## config.mk

```make
export PLATFORM = asap7
export DESIGN_NAME = instruction_decoder
export DESIGN_NICKNAME = d
export VERILOG_FILES = /design/src/rtl/instruction_decoder.sv
export SDC_FILE = /design/constraint.sdc
export NUM_CORES = 1
export LEC_CHECK = 0
export ABC_AREA = 1
export BUFFER_PORTS_ARGS = -buffer_cell BUFx2_ASAP7_75t_R
export CELL_PAD_IN_SITES_DETAIL_PLACEMENT = 1
export CELL_PAD_IN_SITES_GLOBAL_PLACEMENT = 1
export CORE_MARGIN = 1
export CORE_UTILIZATION = 38
export CORNER = TC
export DETAILED_ROUTE_END_ITERATION = 6
export PLACE_DENSITY_LB_ADDON = 0.1
export SYNTH_ARGS = -nofsm -noshare
export SYNTH_HDL_FRONTEND = slang
export SYNTH_SLANG_ARGS = --single-unit
```

## constraint.sdc

```tcl
# times in ps, capacitances in fF
create_clock -name clk -period 300 [get_ports clk]
set_input_delay 15 -clock clk [delete_from_list [all_inputs] [get_ports clk]]
set_output_delay 15 -clock clk [all_outputs]
set_load 2 [all_outputs]
```

## src/rtl/instruction_decoder.sv

```systemverilog
// rtl/instruction_decoder.sv - registered field decoder for the 32-bit ACE instruction word
//
// Ports:
//   clk                        system clock, rising edge
//   rst_n                      asynchronous active-low reset
//   instruction_valid          instruction_data holds a word to decode this cycle
//   instruction_data[31:0]     raw instruction word
//   decode_valid               registered: fields below came from a word accepted last cycle
//   opcode[3:0]                operation code, word[31:28]
//   input_type_1               source 1 kind (0 register, 1 immediate), word[27]
//   input_register_selector_1  source 1 register index, word[26:25]
//   input_immediate_1[7:0]     source 1 immediate, word[26:19]
//   input_type_2               source 2 kind (0 register, 1 immediate), word[18]
//   input_register_selector_2  source 2 register index, word[17:16]
//   input_immediate_2[7:0]     source 2 immediate, word[17:10]
//   output_register_selector   destination register index, word[9:8]
//   reserved_error             word[7:0] of the last accepted word was non-zero

module instruction_decoder (
    input  logic        clk,
    input  logic        rst_n,
    input  logic        instruction_valid,
    input  logic [31:0] instruction_data,
    output logic        decode_valid,
    output logic [3:0]  opcode,
    output logic        input_type_1,
    output logic [1:0]  input_register_selector_1,
    output logic [7:0]  input_immediate_1,
    output logic        input_type_2,
    output logic [1:0]  input_register_selector_2,
    output logic [7:0]  input_immediate_2,
    output logic [1:0]  output_register_selector,
    output logic        reserved_error
);

    // decode_valid follows instruction_valid every cycle; the fields and
    // reserved_error only load on an accepted word so consumers can keep
    // reading the last decode while the fetch stream stalls.
    always_ff @(posedge clk or negedge rst_n) begin
        if (!rst_n) begin
            decode_valid <= 1'b0;
        end else begin
            decode_valid <= instruction_valid;
        end
    end

    // Register selectors overlap the top bits of the immediate fields; both
    // views are always presented and the consumer picks one via input_type_n.
    always_ff @(posedge clk or negedge rst_n) begin
        if (!rst_n) begin
            opcode                    <= 4'd0;
            input_type_1              <= 1'b0;
            input_register_selector_1 <= 2'd0;
            input_immediate_1         <= 8'd0;
            input_type_2              <= 1'b0;
            input_register_selector_2 <= 2'd0;
            input_immediate_2         <= 8'd0;
            output_register_selector  <= 2'd0;
            reserved_error            <= 1'b0;
        end else if (instruction_valid) begin
            opcode                    <= instruction_data[31:28];
            input_type_1              <= instruction_data[27];
            input_register_selector_1 <= instruction_data[26:25];
            input_immediate_1         <= instruction_data[26:19];
            input_type_2              <= instruction_data[18];
            input_register_selector_2 <= instruction_data[17:16];
            input_immediate_2         <= instruction_data[17:10];
            output_register_selector  <= instruction_data[9:8];
            reserved_error            <= |instruction_data[7:0];
        end
    end

endmodule

```

# Yosys cells after proc, flatten, opt, wreduce, memory -nomap -nowiden
# Index checks and enable logic that the tools add are counted.
# W data, S select, Z words.
[word_totals] word_cells=11 regBits=30 inputBits=35 out_inout_bits=30
[classes] reduce_logical=1
[ops] operator="$reduce_or A8 Y1" count=1

# Depth between registers and ports, before layout
# Gate-level depths: netlist of the first run.
[depth] ltp_word=1 depth_mapped=4 depth_no_buf=4

# Worst setup path before layout of the first run
# No wires, ideal clock.
[synth_timing] kind="reg2reg" start="reg, netlist name reserved_error" end="reg reserved_error" path_stages_with_launch=4 path_buffers=0 setup_ps=23.2 synth_period_minus_slack_ps=123.3 slack_ps=176.7 required_time_ps=276.8 arrival_time_ps=100.2 path_cell_list="DFFASRHQNx1 > INVx1 > NOR2x1 > AOI21x1"
[synth_lines] element="end signal, assigned" line="69" text="reserved_error <= |instruction_data[7:0];"
[synth_lines] element="end, declared" line="33" text="output logic reserved_error"

# Worst setup path after layout of the first run
[layout_timing] start="reg input_register_selector_2[0]" end="out input_register_selector_2[0]"
[layout_lines] element="start, declared" line="30" text="output logic [1:0] input_register_selector_2,"
[layout_lines] element="start signal, assigned" line="66" text="input_register_selector_2 <= instruction_data[17:16];"
# No word-level cell between the ends.

==> flow_summary.yaml, run 1 <==
routing:
  detail_route.drc_violations: 0
  dr_total_vias: 1492
  routed_wl_um: 411
  drt-wirelength-per-cell_um: 1.33
  drt_first_pass_iters: 2
  route.m3.wl_um: 196
  wl_m2_um: 138
  number_of_routed_nets_with_antenna_violations: 0
  m4_wirelength_um: 39
  detailedRoute.firstIterationViolations: 9
  viasPerCell: 4.83
sta:
  timing.final.crit_period_ps: 184
  timing.setup.tns_ps: 0
  max-slew-margin-rel: 0.643
  setup_viol: 0
  timing.final.hold_violations: 0
  worst_clock_skew_ps: 0
  final_max_slew_viol_count: 0
  grt_setup_unrepaired: "false"
  worst_pin_slew_ps: 114
  timing.final.crit_share: 0.615
  max_clock_freq_mhz: 5420
place:
  port-buffer-count: 64
  place_congestion: 0.512
  detailed_place_hpwl_um: 288
synth:
  ys_ff_latch: 26
  simple_gate_fraction_of_synth_area: 0.160
  netlist_area_um2: 16.9
  yosysTopAreaCellShare: 0.583
  yosysTopAreaCell: "DFFASRHQNx1"
  synth.yosys.seq_area_share: 0.583
  post_synth.cell_area_avg_um2: 0.141
  yosys_warnings: 1
  number_of_instances_in_the_synthesized_netlist: 120
  synthesized_area_fraction_occupied_by_ao_oa_aoi_and_oai_cells: 0.131
  adder_cell_share_of_the_synthesized_area: 0
  synth.lib_cells_used.distinct: 12
  largest_family_of_logic_cells_by_synthesized_area: "simple AND/OR/NAND/NOR gates"
  ys_top_cells_by_area: "DFFASRHQNx1, NOR2x1, AO21x1"
  synthXorXnorAreaFrac: 0
floorplan:
  dieWidth_um: 8.67
  placement_rows: 24
  ios: 65
  die_h_um: 8.67
  design.core.area_um2: 43.0
  initial_utilization: 0.393
  dieArea_um2: 75.1
cells_and_area:
  relative_area_change_from_synthesis_to_final_layout_pct: 64.7
  antenna-diode-count: 0
  layout_commonest_cell: "BUFx2"
  sequential_cell_area_um2: 9.86
  area_occupied_by_multi_input_gates_um2: 4.93
  leading_cell_types_in_the_layout_fill_and_taps_excluded: "BUFx2, INVx1, NOR2x1"
  design.final.nets: 297
  post_route_cells_drive_above_1_share: 0.483
  postLayoutCoreUtil: 0.647
  num-fill-cells: 383
power:
  leakage_nw: 18.0
  p_per_area_nw_per_um2: 7550
  ir_worst_vdd_mv: 2.01
critical_path:
  critical_path_arrival_ps: 169
  type_of_the_worst_setup_path: "reg -> out"
  cp_data_required_time_ps: 285
  crit_path_max_fo: 2
  start_kind: "flop"
  critical_path.endpoint_type: "primary output"
global_routing:
  grt_first_pass_wirelength_um: 718
  number_of_global_route_vias_before_repair: 1695
  pin_count_of_the_biggest_net_entering_global_routing: 27
  global_route.usage.total: 0.0723
  overflow: 0
worst_hold_path:
  hold_path_class: "in -> async"
job:
  cap_viol_max_count: 0
clocking:
  h-tree-depth: 1
  ctsResizeCount: 0
  cts-hold-fix-buffers: 56
  clockRootBuffer: "BUFx2"
  clock_latency_ps: 49
  worst_setup_hold_path_clk_slew_ps: 42
  clock_tree_from_tritoncts: "built"
  clockBufferDepth: 2
  cts.sink_count: 26
  cts-buffers-inserted: 3
  postCtsSetupRepairBufs: 0
run_status:
  status: "finished clean"
==> metrics by stage <==
step | setup slack [ps] | hold slack (ps) | total power, mW | instances | area, µm²
final | 116 | 6.17 | 0.210 | 309 | 27.8
after floorplan | 177 | -6.16 | 0.129 | 145 | 18.0
after CTS | 118 | 6.13 | 0.212 | 309 | 27.8
after global routing | 108 | 6.31 | 0.218 | 309 | 27.8
after detailed placement | 125 | 38.0 | 0.150 | 249 | 23.4
after global placement | 128 | 37.3 | 0.149 | 249 | 23.4
==> flip-flops by register name, summed over array words and instances (netlist names) <==
register	cells
input_type_2	1
input_immediate_2	6
input_register_selector_2	2
decode_valid	1
opcode	4
reserved_error	1
input_immediate_1	6
input_register_selector_1	2
input_type_1	1
output_register_selector	2
==> per-layer routing <==
metal  part of all wire  global-route usage  vias up
M3                 0.48               0.146       91
M1                    -                   -      603
M4                0.095              0.0297       39
M2                 0.34               0.138      759
M7                    0                   0        -
M5                0.088              0.0407        0
M6                    0                   0        0
==> cell type report <==
cell class                      instances  share of cell area
Multi-Input combinational cell         56               0.177
Sequential cell                        26               0.354
Timing Repair Buffer                  121               0.320
Tie cell                               26              0.0409
Tap cell                               48              0.0503
Inverter                               28              0.0440
Clock buffer                            4              0.0141
==> synth_stat cells <==
| master | count |
|---|---|
| AND3x1 | 1 |
| AO21x1 | 24 |
| AOI21x1 | 1 |
| BUFx2 | 6 |
| BUFx4f | 1 |
| BUFx6f | 2 |
| DFFASRHQNx1 | 26 |
| INVx1 | 28 |
| NAND2x1 | 1 |
| NOR2x1 | 28 |
| OR2x2 | 1 |
| TIEHIx1 | 1 |
==> logic make-up (layout without fill, tap and decap cells) <==
| logic type | after synthesis | after routing |
|---|---|---|
| buf+inv | 37 | 153 |
| compound gates | 25 | 25 |
| simple gates | 31 | 31 |
| flops | 26 | 26 |
| other cells | 1 | 26 |
==> final timing paths <==
check	cells after the start	end	slack (ps)	start
worst max-delay path	2	input_register_selector_2[0]	116	input_register_selector_2[0]
worst min-delay path	3	input_immediate_2[2]	6	rst_n
worst max register to register	4	reserved_error	158	reserved_error
worst min register to register	2	input_immediate_1[5]	71	input_immediate_1[5]
max in group asynchronous	3	input_register_selector_1[0]	265	rst_n
min in group clk	2	decode_valid	9	instruction_valid
==> power breakdown <==
group	internal (mW)	switching (mW)
Combinational	0.0332	0.0296
Clock	0.0216	0.0295
Sequential	0.0895	0.00670
==> worst max-delay path, stage by stage (launching register included) <==
cell	delay, ps
DFFASRHQNx1	73
INVx1	20
BUFx2	26
No activity file was read; power rests on OpenSTA's default activity.
==> run 2, diff against run 1 <==
Settings changed: ABC_AREA 1 to 0, CORE_UTILIZATION 38 to 31.
Clock period 300 ps to 150 ps, I/O delays scaled along.
==> run 2 against run 1 <==
Net effect:
- sequential power up 91%
- sequential share of layout area fell by 1.1 points
- the run now ends with negative hold slack, negative setup slack unresolved
- clock skew unchanged
- highest routed layer unchanged
- clock power grew 58%
- cell count unchanged
- core utilization fell by 7.6 points
- synthesized cell count down 5.0%
- first-iteration DRC count grew to 4.8 times the previous value
- non-clock buffer count rose by 2
- hold slack worse by 8.3 ps
- total power up 100%
==> flow_summary.yaml, run 2 <==
run_status:
  status: "finished, violations left"
  failed_checks: "negative hold slack, negative setup slack"
clocking:
  clockBufferDepth: 2
  clock_latency_ps: 50
  clockRootBuffer: "BUFx2"
  cts.sink_count: 26
  h-tree-depth: 1
  cts-buffers-inserted: 3
  worst_setup_hold_path_clk_slew_ps: 43
  clock_tree_from_tritoncts: "built"
cells_and_area:
  design.final.nets: 294
  antenna-diode-count: 0
  final_area_um2: 28.8
  post_route_cells_drive_above_1_share: 0.611
  layout_commonest_cell: "BUFx2"
  relative_area_change_from_synthesis_to_final_layout_pct: 75.9
  leading_cell_types_in_the_layout_fill_and_taps_excluded: "BUFx2, BUFx3, DFFASRHQNx1, TIEHIx1"
  layoutNonFillerInstCount: 309
  postLayoutCoreUtil: 0.570
  largest_registers: "input_immediate_1: 6 flops, input_immediate_2: 6 flops, opcode: 4 flops"
place:
  detailed_place_hpwl_um: 295
  post-place-cells: 249
  place_ws_ps: 18.8
  dpl-instance-area_um2: 23.3
  place_congestion: 0.521
  port-buffer-count: 64
power:
  power_report.internal_total_uw: 291
  switchingPower_uw: 131
  ir_worst_vdd_mv: 3.21
  p_per_area_nw_per_um2: 14700
  combPwrFrac: 0.371
  power_frac_seq: 0.437
  leakage_nw: 21.2
  switching_share: 0.310
  clock_power_share: 0.191
critical_path:
  worst_setup_path_endpoint: "input_immediate_2[7]"
  worst_r2r_src: "input_immediate_1[5]"
  crit_path_max_fo: 3
  timing.rr.end: "input_immediate_1[5]"
  critical_path_arrival_ps: 156
  crit_start: "input_register_selector_2[1]"
  critical_path.top_delay_family: "flip-flops"
  type_of_the_worst_setup_path: "reg -> out"
  crit_chain: "INVx2 > BUFx6f"
  timing.reg2reg.setup_slack_ps: -1
  timing.critical_path.depth: 2
  cp_data_required_time_ps: 143
  critical_path.max_stage_delay_ps: 68
  critical_path.endpoint_type: "primary output"
  worstPathBufferInverterCount: 2
  cell_with_the_biggest_individual_delay_on_the_critical_path: "DFFASRHQNx1"
  reg2regPathDepth: 4
  start_kind: "flop"
global_routing:
  number_of_global_route_vias_before_repair: 1661
  pin_count_of_the_biggest_net_entering_global_routing: 27
  global_route.usage.total: 0.0678
  grt_first_pass_wirelength_um: 736
  overflow: 0
worst_hold_path:
  hold_path_class: "in -> async"
routing:
  m4_wirelength_um: 37
  routed_wl_um: 453
  dr.max_layer_used: "M5"
  drt_first_pass_iters: 2
  viasPerCell: 4.82
  detail_route.drc_violations: 0
  route.m3.wl_um: 236
  dr_total_vias: 1488
  number_of_routed_nets_with_antenna_violations: 0
  drt-wirelength-per-cell_um: 1.47
  detailedRoute.firstIterationViolations: 43
  wl_m2_um: 146
sta:
  hold_slack_ps: -2.12
  grt_setup_unrepaired: "true"
  timing.final.crit_period_ps: 163
  worst_pin_slew_ps: 117
  final_max_slew_viol_count: 0
  layout_setup_ws_ps: -13.4
  setup_viol: 31
  timing.final.crit_share: 1.09
  timing.final.hold_violations: 5
  max_clock_freq_mhz: 6120
  worst_clock_skew_ps: 0
  max-slew-margin-rel: 0.633
synth:
  ys_top_cells_by_area: "DFFASRHQNx1, AND2x2, AO21x1"
  number_of_instances_in_the_synthesized_netlist: 114
  yosysTopAreaCell: "DFFASRHQNx1"
  yosys_warnings: 1
  post_synth.cell_area_avg_um2: 0.143
  synth.lib_cells_used.distinct: 13
  yosysTopAreaCellShare: 0.603
  netlist_area_um2: 16.3
  synthFlopType: "DFFASRHQNx1"
  synth.yosys.seq_area_share: 0.603
  synth_commonest_cells: "DFFASRHQNx1, INVx1, AND2x2, AO21x1, BUFx2"
  async_flop_share: 1.00
  ys_ff_latch: 26
floorplan:
  placement_rows: 26
  design.core.area_um2: 50.4
  dieWidth_um: 9.26
  dieArea_um2: 85.8
  initial_utilization: 0.324
  die_h_um: 9.26
  ios: 65
job:
  cap_viol_max_count: 0
run 2: worst reg2reg max path: cells and delay by family (launching register included):
kind	cells	stage delay (ps)
AO/OA/AOI/OAI	1	23
buffers and inverters	2	40
flip-flops	1	70
AND/OR/NAND/NOR	1	9
run 2: metal layers:
| metal | global-route usage | up-vias |
|---|---|---|
| M7 | 0 | - |
| M6 | 0 | 0 |
| M5 | 0.0335 | 0 |
| M4 | 0.0264 | 43 |
| M3 | 0.150 | 97 |
| M2 | 0.120 | 752 |
| M1 | - | 596 |
run 2: cells by family after synthesis:
| kind of cell | after synthesis | synth area share |
|---|---|---|
| buffers and inverters | 35 | 0.110 |
| other | 1 | 0.00268 |
| flip-flops | 26 | 0.603 |
| AO/OA/AOI/OAI | 25 | 0.138 |
| AND/OR/NAND/NOR | 27 | 0.146 |
run 2: cell type report:
type	instances	area (µm²)
clock buffers	3	0.219
multi-input cells	52	4.65
inverters	27	1.27
well taps	52	1.52
tie cells	26	1.14
fillers	423	21.7
flip-flops and latches	26	9.86
repair buffers	123	10.1
run 2: worst min path at each step:
| stage | start | end | slack, ps | cells past startpoint |
|---|---|---|---|---|
| after floorplan | rst_n | decode_valid | -14 | 0 |
| after global placement | rst_n | reserved_error | 31 | 1 |
| after detailed placement | rst_n | reserved_error | 31 | 1 |
| after CTS | instruction_data[30] | opcode[2] | 0.02 | 4 |
| after global routing | instruction_data[13] | input_immediate_2[3] | 0.3 | 4 |
| final | rst_n | reserved_error | -2 | 3 |
run 2: timing repair:
action | in CTS | in global routing
gates resized for setup | 35 | 7
setup endpoints to repair | 30 | 31
hold buffers | 44 | 1
hold endpoints to repair | 52 | 1
pin swaps | 0 | 0
setup buffers | 9 | 4
run 2: per-stage QoR:
step	setup TNS [ps]	total power, mW	hold WS [ps]
detailed placement	0	0.297	31.2
finish	-275	0.422	-2.12
global route	-437	0.435	0.287
global placement	0	0.296	30.7
floorplan	0	0.251	-13.7
CTS	-305	0.416	0.0246
run 2: power groups by stage:
stage	combinational (mW)	clock [mW]	sequential, mW
after floorplan	0.0623	0	0.189
after global placement	0.106	0	0.190
after detailed placement	0.107	0	0.190
after CTS	0.148	0.0831	0.185
after global routing	0.164	0.0854	0.185
final	0.157	0.0807	0.184
==> run 3, diff against run 2 <==
Settings changed: CORE_UTILIZATION 31 to 30, PLACE_DENSITY_LB_ADDON 0.1 to 0.05.
==> run 3 against run 2 <==
Net effect:
- the run ends with negative setup slack unresolved
- count of clock-buffer cells in the layout rose by 1
- die area rose by 2.6%
- sequential power barely moved
- cell count rose by 8.4%
- global-route usage barely moved
- total power rose by 7.9%
- register-to-register slack barely moved
- sequential cell count did not move
- critical path depth did not move
==> flow_summary.yaml, run 3 (synthesis results as in run 2) <==
sta:
  timing.final.hold_violations: 0
  worst_pin_slew_ps: 119
  worst_clock_skew_ps: 0
  setup_viol: 31
  final_max_slew_viol_count: 0
  grt_setup_unrepaired: "true"
  timing.final.crit_period_ps: 164
  timing.final.crit_share: 1.09
  timing.setup.tns_ps: -313
  max-slew-margin-rel: 0.627
  max_clock_freq_mhz: 6100
  layout_setup_ws_ps: -13.8
critical_path:
  critical_path.top_delay_family: "flip-flops"
  worstPathBufferInverterCount: 2
  critical_path.max_stage_delay_ps: 70
  critical_path_arrival_ps: 156
  crit_path_max_fo: 3
  start_kind: "flop"
  type_of_the_worst_setup_path: "reg -> out"
  crit_chain: "INVx2 > BUFx3"
  cell_with_the_biggest_individual_delay_on_the_critical_path: "DFFASRHQNx1"
  cp_data_required_time_ps: 143
  critical_path.endpoint_type: "primary output"
cells_and_area:
  leading_cell_types_in_the_layout_fill_and_taps_excluded: "BUFx2, BUFx3, DFFASRHQNx1, TIEHIx1"
  num-fill-cells: 455
  antenna-diode-count: 0
  sequential_cell_area_um2: 9.86
  largest_registers: "input_immediate_1: 6 flops, input_immediate_2: 6 flops, opcode: 4 flops"
  post_route_cells_drive_above_1_share: 0.648
  layout_commonest_cell: "BUFx2"
  area_occupied_by_multi_input_gates_um2: 4.71
  design.final.nets: 317
  relative_area_change_from_synthesis_to_final_layout_pct: 86.1
  layoutNonFillerInstCount: 335
floorplan:
  dieWidth_um: 9.38
  dieArea_um2: 88.0
  die_h_um: 9.38
  placement_rows: 27
  initial_utilization: 0.305
  design.core.area_um2: 53.5
  ios: 65
global_routing:
  grt_first_pass_wirelength_um: 755
  number_of_global_route_vias_before_repair: 1699
  pin_count_of_the_biggest_net_entering_global_routing: 27
  overflow: 0
  global_route.usage.total: 0.0679
routing:
  m4_wirelength_um: 34
  detailedRoute.firstIterationViolations: 33
  drt-wirelength-per-cell_um: 1.39
  wl_m2_um: 154
  detail_route.drc_violations: 0
  route.m3.wl_um: 247
  drt_first_pass_iters: 2
  dr_total_vias: 1610
  routed_wl_um: 464
  number_of_routed_nets_with_antenna_violations: 0
  viasPerCell: 4.81
place:
  place_congestion: 0.516
  detailed_place_hpwl_um: 298
  port-buffer-count: 64
  post-place-cells: 251
power:
  switchingPower_uw: 136
  p_per_area_nw_per_um2: 15000
  power_report.internal_total_uw: 319
  switching_share: 0.298
  ir_worst_vdd_mv: 3.31
  combPwrFrac: 0.362
  clock_power_share: 0.232
  power_frac_seq: 0.406
  leakage_nw: 22.4
clocking:
  clock_latency_ps: 50
  worst_setup_hold_path_clk_slew_ps: 44
  cts-buffers-inserted: 3
  clockRootBuffer: "BUFx2"
  h-tree-depth: 1
  clock_tree_from_tritoncts: "built"
  clockBufferDepth: 2
  cts.sink_count: 26
run_status:
  failed_checks: "negative setup slack"
  status: "finished, violations left"
worst_hold_path:
  hold_path_class: "in -> reg"
job:
  cap_viol_max_count: 0
[run 3: cell types whose count changed in the layout (fill, tap and decap cells not counted)]
| cell | before | now |
|---|---|---|
| BUFx3 | 38 | 47 |
| BUFx8 | 0 | 1 |
| NAND2x2 | 0 | 1 |
| BUFx2 | 80 | 100 |
| NAND2x1 | 1 | 0 |
| BUFx6f | 8 | 2 |
[run 3: worst paths after layout]
path,start,to,slack [ps],cells after the start
max,input_register_selector_2[0],input_immediate_2[6],-14,2
min reg2reg,input_type_2,input_type_2,69,2
max in group asynchronous,rst_n,input_register_selector_1[1],105,4
min in group asynchronous,rst_n,input_immediate_2[4],13,4
min,instruction_data[24],input_immediate_1[5],5,4
max reg2reg,input_immediate_1[5],input_immediate_1[5],-2,4
[run 3: layout make-up]
type	count	area share
tap	54	0.0518
tie	26	0.0374
inverter	27	0.0417
sequential	26	0.324
clock buffer	4	0.0129
timing repair buffer	146	0.377
multi-input combinational	52	0.155
[run 3: worst register-to-register path: stages (launching register included)]
cell         delay [ps]
DFFASRHQNx1          71
BUFx3                25
BUFx6f               17
NAND2x2               8
OA21x2               23
[run 3: power groups by stage]
| stage | logic [mW] | clock network (mW) | registers (mW) |
|---|---|---|---|
| after floorplan | 0.0623 | 0 | 0.189 |
| after global placement | 0.106 | 0 | 0.190 |
| after detailed placement | 0.107 | 0 | 0.190 |
| after CTS | 0.154 | 0.109 | 0.185 |
| after global routing | 0.173 | 0.112 | 0.186 |
| final | 0.165 | 0.106 | 0.185 |
[run 3: stage by stage]
stage / utilization / hold slack [ps] / setup slack (ps) / instance area [µm²] / total power [mW]
final: 0.568 / 5.25 / -13.8 / 30.4 / 0.455
after global routing: 0.568 / 3.99 / -20.8 / 30.4 / 0.471
after CTS: 0.551 / 2.86 / -14.1 / 29.5 / 0.448
after detailed placement: 0.436 / 31.4 / 19.2 / 23.3 / 0.297
after global placement: 0.436 / 30.6 / 22.4 / 23.3 / 0.296
after floorplan: - / -13.7 / 35.0 / 17.4 / 0.251
[run 3: timing repair]
action                     CTS  global route
setup buffers                8             9
hold endpoints to repair    52             0
gates resized for setup     34             2
pin swaps                    0             0
setup endpoints to repair   30            30
hold buffers                63             0
[run 3: layer usage]
metal / vias to the layer above / GRT usage / part of all wire
M1: 643 / - / -
M6: 0 / 0 / 0
M2: 836 / 0.122 / 0.33
M5: 0 / 0.0314 / 0.063
M7: - / 0 / 0
M4: 44 / 0.0230 / 0.073
M3: 87 / 0.152 / 0.53
